===== src/rtl/mcu_pkg.sv =====
// Shared types and widths for the execute/memory pipeline boundary.
// Holds the ALU output bundle layout and the skid-buffer occupancy encoding.
package mcu_pkg;

    localparam int DATA_W = 32;
    localparam int REG_W  = 5;

    typedef struct packed {
        logic [DATA_W-1:0] result;
        logic [DATA_W-1:0] store_data;
        logic [REG_W-1:0]  rd;
        logic              reg_write;
        logic              mem_read;
        logic              mem_write;
        logic              zero;
    } alu_out_t;

    // Occupancy encoded directly as {main_valid, skid_valid}; 2'b01 cannot occur.
    typedef enum logic [1:0] {
        BUF_EMPTY = 2'b00,
        BUF_ONE   = 2'b10,
        BUF_FULL  = 2'b11
    } buf_state_t;

    function automatic logic is_zero(input logic [DATA_W-1:0] value);
        return (value == {DATA_W{1'b0}});
    endfunction

endpackage


===== src/rtl/pipe_skid_buf.sv =====
// Generic 2-entry skid buffer with registered in_ready and flush.
// The main register drives the outputs; skid catches the entry accepted while main stalls.
module pipe_skid_buf
    import mcu_pkg::*;
#(
    parameter int W = 8
) (
    input  logic         clk,
    input  logic         rst,
    input  logic         flush,
    input  logic         in_valid,
    output logic         in_ready,
    input  logic [W-1:0] in_data,
    output logic         out_valid,
    input  logic         out_ready,
    output logic [W-1:0] out_data
);

    logic         main_valid_r;
    logic         skid_valid_r;
    logic [W-1:0] main_data_r;
    logic [W-1:0] skid_data_r;
    logic         accept_s;
    logic         drain_s;
    buf_state_t   state_s;

    assign state_s   = buf_state_t'({main_valid_r, skid_valid_r});
    assign accept_s  = in_valid & ~skid_valid_r;
    assign drain_s   = main_valid_r & out_ready;
    assign in_ready  = ~skid_valid_r;
    assign out_valid = main_valid_r;
    assign out_data  = main_data_r;

    // Occupancy and payload update; flush clears only the valid bits.
    always_ff @(posedge clk) begin
        if (rst) begin
            main_valid_r <= 1'b0;
            skid_valid_r <= 1'b0;
            main_data_r  <= {W{1'b0}};
            skid_data_r  <= {W{1'b0}};
        end else if (flush) begin
            main_valid_r <= 1'b0;
            skid_valid_r <= 1'b0;
        end else begin
            case (state_s)
                BUF_EMPTY: begin
                    if (accept_s) begin
                        main_valid_r <= 1'b1;
                        main_data_r  <= in_data;
                    end
                end
                BUF_ONE: begin
                    if (accept_s && !drain_s) begin
                        skid_valid_r <= 1'b1;
                        skid_data_r  <= in_data;
                    end else if (accept_s && drain_s) begin
                        main_data_r  <= in_data;
                    end else if (drain_s) begin
                        main_valid_r <= 1'b0;
                    end
                end
                BUF_FULL: begin
                    if (drain_s) begin
                        main_data_r  <= skid_data_r;
                        skid_valid_r <= 1'b0;
                    end
                end
                default: begin
                    main_valid_r <= 1'b0;
                    skid_valid_r <= 1'b0;
                end
            endcase
        end
    end

endmodule


===== src/rtl/alu_out_stage.sv =====
// ALU output stage: bundles result and controls, derives zero at capture,
// and hands the bundle to the memory stage through a skid buffer.
module alu_out_stage
    import mcu_pkg::*;
(
    input  logic              clk,
    input  logic              rst,
    input  logic              flush,
    input  logic              in_valid,
    output logic              in_ready,
    input  logic [DATA_W-1:0] in_result,
    input  logic [DATA_W-1:0] in_store_data,
    input  logic [REG_W-1:0]  in_rd,
    input  logic              in_reg_write,
    input  logic              in_mem_read,
    input  logic              in_mem_write,
    output logic              out_valid,
    input  logic              out_ready,
    output logic [DATA_W-1:0] out_result,
    output logic [DATA_W-1:0] out_store_data,
    output logic [REG_W-1:0]  out_rd,
    output logic              out_reg_write,
    output logic              out_mem_read,
    output logic              out_mem_write,
    output logic              out_zero
);

    alu_out_t in_bundle_s;
    alu_out_t out_bundle_s;

    // Pack the incoming bundle; zero travels with the entry.
    always_comb begin
        in_bundle_s.result     = in_result;
        in_bundle_s.store_data = in_store_data;
        in_bundle_s.rd         = in_rd;
        in_bundle_s.reg_write  = in_reg_write;
        in_bundle_s.mem_read   = in_mem_read;
        in_bundle_s.mem_write  = in_mem_write;
        in_bundle_s.zero       = is_zero(in_result);
    end

    pipe_skid_buf #(
        .W($bits(alu_out_t))
    ) u_skid (
        .clk       (clk),
        .rst       (rst),
        .flush     (flush),
        .in_valid  (in_valid),
        .in_ready  (in_ready),
        .in_data   (in_bundle_s),
        .out_valid (out_valid),
        .out_ready (out_ready),
        .out_data  (out_bundle_s)
    );

    assign out_result     = out_bundle_s.result;
    assign out_store_data = out_bundle_s.store_data;
    assign out_rd         = out_bundle_s.rd;
    assign out_reg_write  = out_bundle_s.reg_write;
    assign out_mem_read   = out_bundle_s.mem_read;
    assign out_mem_write  = out_bundle_s.mem_write;
    assign out_zero       = out_bundle_s.zero;

endmodule


===== config.mk =====
export PLATFORM = asap7
export DESIGN_NAME = alu_out_stage
export DESIGN_NICKNAME = d
export VERILOG_FILES = /design/src/rtl/mcu_pkg.sv /design/src/rtl/pipe_skid_buf.sv /design/src/rtl/alu_out_stage.sv
export SDC_FILE = /design/constraint.sdc
export NUM_CORES = 1
export LEC_CHECK = 0
export BUFFER_PORTS_ARGS = -buffer_cell BUFx2_ASAP7_75t_R
export CORE_ASPECT_RATIO = 0.8
export CORE_UTILIZATION = 35
export CORNER = TC
export CTS_CLUSTER_DIAMETER = 8
export DETAILED_ROUTE_END_ITERATION = 7
export GPL_TIMING_DRIVEN = 0
export PLACE_DENSITY_LB_ADDON = 0.25
export SKIP_CTS_REPAIR_TIMING = 1
export SLEW_MARGIN = 20
export SYNTH_ARGS = -nofsm -noshare
export SYNTH_HDL_FRONTEND = slang
export SYNTH_SLANG_ARGS = --single-unit

===== constraint.sdc =====
# times in ps, capacitances in fF
create_clock -name clk -period 330 [get_ports clk]
set_input_delay 16.5 -clock clk [delete_from_list [all_inputs] [get_ports clk]]
set_output_delay 16.5 -clock clk [all_outputs]
set_load 1 [all_outputs]

==> results.ini, run 1 <==
[die]
rows = 57
dieHeight_um = 17.5
die-area_um2 = 374
io_pins = 152
die_x_um = 21.4
initial_core_util_pct = 35.3
coreArea_um2 = 298

[place]
gp_congestion = 0.531
dp_hpwl_um = 1740
placed_cell_area_um2 = 119
pre_cts_ws_ps = 59.5
io_buffers = 150
place_inst = 1021

[grt]
grt_remaining_overflow = 0
grt_max_degree = 17
grt_pass1_wl_um = 3790
track_usage_pct = 8.09
grt_pass1_vias = 7127

[finish]
drive_gt1_share_pct = 53.7
nets = 1214
fin_area_um2 = 141
instances_no_fill = 1264
antennaDiodeCount = 0
fin_util_pct = 47.5
area_growth_pct = 34.5
fillCellCount = 1579

[synthesis]
yosysWarnings = 1
synth_compound_area_share_pct = 34.0
yosysUniqueCellTypes = 26
synthCells = 757
synth_comb_area_leader = compound AO/OA/AOI/OAI gates
avgSynthCellArea_um2 = 0.139
synthAdderAreaFrac_pct = 0
ys_seq_area_share_pct = 41.1
synth_nets = 834
synthSimpleGateAreaFrac_pct = 14.2
synth_area_um2 = 105
synth-xor-area-share_pct = 0
ys_ff_latch = 148

[route]
finalWirelength_um = 2590
ant_nets = 0
wl_per_cell_um = 2.05
drt_iter0_drc = 104
viasPerCell = 6.64
firstDrtPassIters = 4
vias = 8396
route.detailed.drc = 0

[min_path]
hp-class = input pin to register
hold_depth = 2

[pwr]
finalPower_mw = 1.41
power_leakage_nw = 132
max-vdd-ir-drop_mv = 4.34
power_density_nw_per_um2 = 10000

[worst_setup_path]
cp-endpoint = u_skid.skid_data_r[70]
rr_endpoint = u_skid.skid_data_r[70]
crit_path_start_kind = register
cp.required_ps = 401
end_kind = register
r2r-start = u_skid.skid_valid_r
crit_start = u_skid.skid_valid_r
r2r_slack_ps = 50
r2r_cells = 7
crit_type = register to register
critical_path.max_fanout = 10
worstPathArrival_ps = 351

[timing]
worst_hold_slack_ps = -28.9
fin_skew_ps = 5.29
period_minus_slack_ps = 280
finalSetupViolations = 0
setup_tns_ps = 0
finalCritPeriodShare_pct = 84.9
worstMarginPinSlew_ps = 78.1
max-slew-margin-rel_pct = 75.6
layout_setup_ws_ps = 49.8
rsz0062_at_grt = no
maxSlewViolCount = 0
hold_viol = 47
max_freq_mhz = 3570

[cts]
cts.clk_slew.worst_paths_ps = 16
clock_tree.buffer_depth = 2
cts.sinks = 148
clk_latency_ps = 86
tritoncts = done
cts_inserted_buffers = 17
htreeDepth = 4
root_buffer = BUFx4

[flow_run]
drv_cap = 0

[status]
status = finished with violations
violations = hold timing

## flip-flops by register name, indices dropped and copies added, names as in the netlist
signal and count:
u_skid.out_valid 1, u_skid.skid_data_r 73, u_skid.out_data 73, u_skid.skid_valid_r 1
## routing by layer
metal / GRT usage [%] / wire [um] / up-vias
M1: - / - / 3364
M2: 20.6 / 1190 / 4538
M3: 14.5 / 1170 / 394
M4: 2.43 / 155 / 100
M5: 2.24 / 78 / 0
M6: 0 / 0 / 0
M7: 0 / 0 / -
## cells in the final DEF (no fill, tap or decap), types with 5 or more instances in the layout
cell	synthesis	layout
NAND2x1	73	73
BUFx6f	13	13
INVx1	76	76
AO21x1	73	73
BUFx10	0	18
OR4x1	5	5
BUFx3	16	16
OA21x2	72	72
NOR2x1	75	75
BUFx12f	8	8
AOI211x1	73	73
BUFx24	0	5
OA211x2	73	73
INVx3	0	5
DFFHQNx1	148	148
BUFx2	33	396
## worst min path at each step
| stage | from | to | slack, ps |
|---|---|---|---|
| after CTS | flush | u_skid.out_valid | -50 |
| after detailed placement | flush | u_skid.out_valid | 42 |
| after global placement | flush | u_skid.out_valid | 42 |
| after global routing | in_result[14] | u_skid.skid_data_r[55] | -35 |
| final | in_result[31] | u_skid.skid_data_r[72] | -29 |
| after floorplan | flush | u_skid.out_valid | 13 |
## worst max-delay path, cell delays in order, from the launching register on
cell      delay [ps]
DFFHQNx1          82
NAND2x2           16
OR4x2             54
BUFx12f           28
BUFx12f           24
NAND2x1           12
OA211x2           27
BUFx2             17
## layout make-up
type	instances	area, um^2	area share, %
Multi-Input combinational cell	461	50.6	35.8
Inverter	77	3.38	2.39
Sequential cell	148	43.2	30.6
Buffer	71	7.92	5.60
Clock buffer	26	6.11	4.32
Clock inverter	6	0.481	0.341
Tap cell	114	3.32	2.35
Timing Repair Buffer	361	26.3	18.6
## logic make-up (layout without fill, tap and decap cells)
group,after synthesis,in the layout
AND/OR/NAND/NOR,165,165
flip-flops,148,148
AO/OA/AOI/OAI,296,296
buffers and inverters,148,541
## synth_stat cells (all sizes together)
cell	instances	area share, %
OAI21	2	0.22
INV	77	3.2
AO21	75	6.3
BUF	71	7.5
NOR2	77	6.5
OR2	1	0.083
AND2	1	0.083
NAND2	74	6.2
OR4	6	0.60
DFFHQN	148	41
OA21	72	7.0
OA211	73	8.1
AOI221	1	0.19
NOR3	1	0.15
OR5	4	0.44
AOI211	73	12
OR3	1	0.083
## where the power goes
part	internal (mW)	switching [mW]
sequential	0.562	0.0130
combinational	0.119	0.0961
clock	0.401	0.224
total	1.08	0.333
No activity file was read; power rests on OpenSTA's default activity.
==> inputs of run 2 (changes only) <==
- clock period: 330 -> 250 ps (I/O delays scaled with it)
==> run 2 against run 1 <==
Compared with the run above: power is 31% higher; highest routed layer unchanged; via count is 0.29% lower; largest cell class unchanged; the run ends with hold timing, setup timing unresolved; first-iteration DRC count is 2.9% higher; fmax is 11% higher; critical path type unchanged.
==> results.ini, run 2 (same netlist as run 1, synthesis figures left out) <==
[min_path]
hp-class = input pin to register
min_to = u_skid.skid_data_r[18]
hold_depth = 4  ; +2
hold_start = in_store_data[9]

[route]
drt_iter0_drc = 107  ; +2.9%
dr_wl_m3_um = 1190  ; +2.1%
ant_nets = 0  ; unchanged
route.detailed.drc = 0  ; unchanged
wl_m4_um = 167  ; +7.7%
firstDrtPassIters = 3  ; -1
finalWirelength_um = 2640  ; +1.9%
m2_length_um = 1200  ; +1.3%
viasPerCell = 6.54  ; -1.5%
wl_per_cell_um = 2.06  ; +0.58%
vias = 8372  ; -0.29%
top_layer = M5

[status]
status = finished with violations
violations = hold timing, setup timing

[timing]
worst_hold_slack_ps = -5.49  ; +23.4 ps
period_minus_slack_ps = 252  ; -28.5 ps
layout_setup_ws_ps = -1.75  ; -51.5 ps
fin_skew_ps = 4.86  ; -0.435 ps
maxSlewViolCount = 0  ; unchanged
finalCritPeriodShare_pct = 101  ; +16 points
rsz0062_at_grt = yes
max_freq_mhz = 3970  ; +11%
finalSetupViolations = 18  ; +18
hold_viol = 8  ; -83%
max-slew-margin-rel_pct = 75.5  ; about the same
worstMarginPinSlew_ps = 78.3  ; +0.149 ps

[finish]
regArea_um2 = 43.2  ; about the same
fillCellCount = 1565  ; -0.89%
drive_gt1_share_pct = 54.4  ; +0.63 points
instances_no_fill = 1280  ; +1.3%
antennaDiodeCount = 0  ; unchanged
area_growth_pct = 36.4
multi_input_area_um2 = 50.7  ; +0.17%
mostFrequentLayoutCell = BUFx2
nets = 1230  ; +1.3%
final_cell_mix = BUFx2 (391), DFFHQNx1 (147), INVx1 (76), NOR2x1 (76)

[place]
dp_hpwl_um = 1730  ; -0.44%
gp_congestion = 0.530  ; -0.15%
io_buffers = 150  ; unchanged
place_inst = 1021  ; unchanged
pre_cts_ws_ps = -4.40  ; -63.9 ps

[die]
rows = 57  ; unchanged
initial_core_util_pct = 35.3  ; unchanged
dieHeight_um = 17.5  ; unchanged
die-area_um2 = 374  ; unchanged
io_pins = 152  ; unchanged
coreArea_um2 = 298  ; unchanged
die_x_um = 21.4  ; unchanged

[grt]
grt_pass1_wl_um = 3710  ; -2.1%
track_usage_pct = 7.94  ; -0.15 points
grt_pass1_vias = 6950  ; -2.5%
grt_remaining_overflow = 0  ; unchanged
grt_max_degree = 17  ; unchanged

[worst_setup_path]
end_kind = register
cp_cell_sequence = BUFx6f > INVx4 > AO21x2 > NOR2x2 > BUFx3 > AOI211x1
r2r_slack_ps = -2  ; -52 ps
r2r-start = u_skid.skid_valid_r
crit_path_max_incr_delay_ps = 73  ; -10 ps
crit_path_start_kind = register
r2r_cells = 6  ; -1
crit_start = u_skid.skid_valid_r
rr_endpoint = u_skid.out_data[57]
worstPathArrival_ps = 320  ; -32 ps
cp.required_ps = 318  ; -83 ps
crit_type = register to register
slowest_stage = DFFHQNx2
critical_path.max_fanout = 10  ; unchanged

[pwr]
p_clk_share_pct = 42.8  ; -1.4 points
combPwrFrac_pct = 16.4  ; +1.2 points
power_density_nw_per_um2 = 13000  ; +29%
max-vdd-ir-drop_mv = 4.67  ; +7.6%
p_seq_share_pct = 40.9  ; +0.3 points
switchingPower_mw = 0.444  ; +33%
power_leakage_nw = 132  ; -0.11%
sw_frac_of_total_pct = 23.9  ; +0.41 points
internal_power_mw = 1.41  ; +30%

[cts]
clk_latency_ps = 85  ; about the same
htreeDepth = 4  ; unchanged
clock_tree.buffer_depth = 2  ; unchanged
cts.sinks = 148  ; unchanged
cts_inserted_buffers = 17  ; unchanged
tritoncts = done
root_buffer = BUFx4
cts.clk_slew.worst_paths_ps = 18  ; +2 ps

[flow_run]
drv_cap = 0  ; unchanged

==> run 2: per-layer routing <==
layer	vias up	global-route usage (%)
M1	3397	-
M2	4501	19.9
M3	381	14.3
M4	93	2.61
M5	0	2.16
M6	0	0
M7	-	0
==> run 2: stage by stage <==
stage / setup TNS [ps] / area (um^2) / utilization [%] / total power [mW] / hold slack, ps
3_5_place_dp: -268 / 119 / 40.1 / 1.02 / 38.8
6_report: -16.5 / 143 / 48.1 / 1.86 / -5.49
4_1_cts: -324 / 126 / 42.2 / 1.80 / -53.1
2_1_floorplan: 0 / 105 / - / 0.945 / 8.97
3_3_place_gp: -207 / 119 / 40.1 / 1.02 / 37.9
5_1_grt: -486 / 143 / 48.1 / 1.90 / -9.44
==> run 2: layout make-up <==
cell class	count	share of cell area, %
plain buffers	71	5.96
clock buffers	26	4.04
repair buffers	376	19.4
well taps	114	2.32
inverters	77	2.38
flip-flops and latches	148	30.1
clock inverters	6	0.366
multi-input cells	462	35.4
==> run 2: critical path: cells and delay by family, from the launching register on <==
family	cells	cell delay, ps
DFF	1	73
and+or+nand+nor	1	32
buffers and inverters	3	77
AOI/OAI and AO/OA	2	49
==> run 2: worst max path at each step <==
| stage | to | slack [ps] | cells after the start |
|---|---|---|---|
| 2_1_floorplan | u_skid.skid_data_r[10] | 7 | 6 |
| 5_1_grt | u_skid.out_data[50] | -11 | 6 |
| 4_1_cts | u_skid.out_data[66] | -10 | 5 |
| 3_3_place_gp | u_skid.skid_data_r[64] | -4 | 6 |
| 3_5_place_dp | u_skid.out_data[46] | -4 | 5 |
| 6_report | u_skid.out_data[57] | -2 | 6 |
==> run 2: power groups by stage <==
stage                     clock network, mW  logic, mW  registers (mW)
after global placement                    0      0.243           0.781
after floorplan                           0      0.166           0.779
final                                 0.794      0.304           0.758
after global routing                  0.821      0.320           0.759
after detailed placement                  0      0.243           0.782
after CTS                             0.802      0.244           0.759
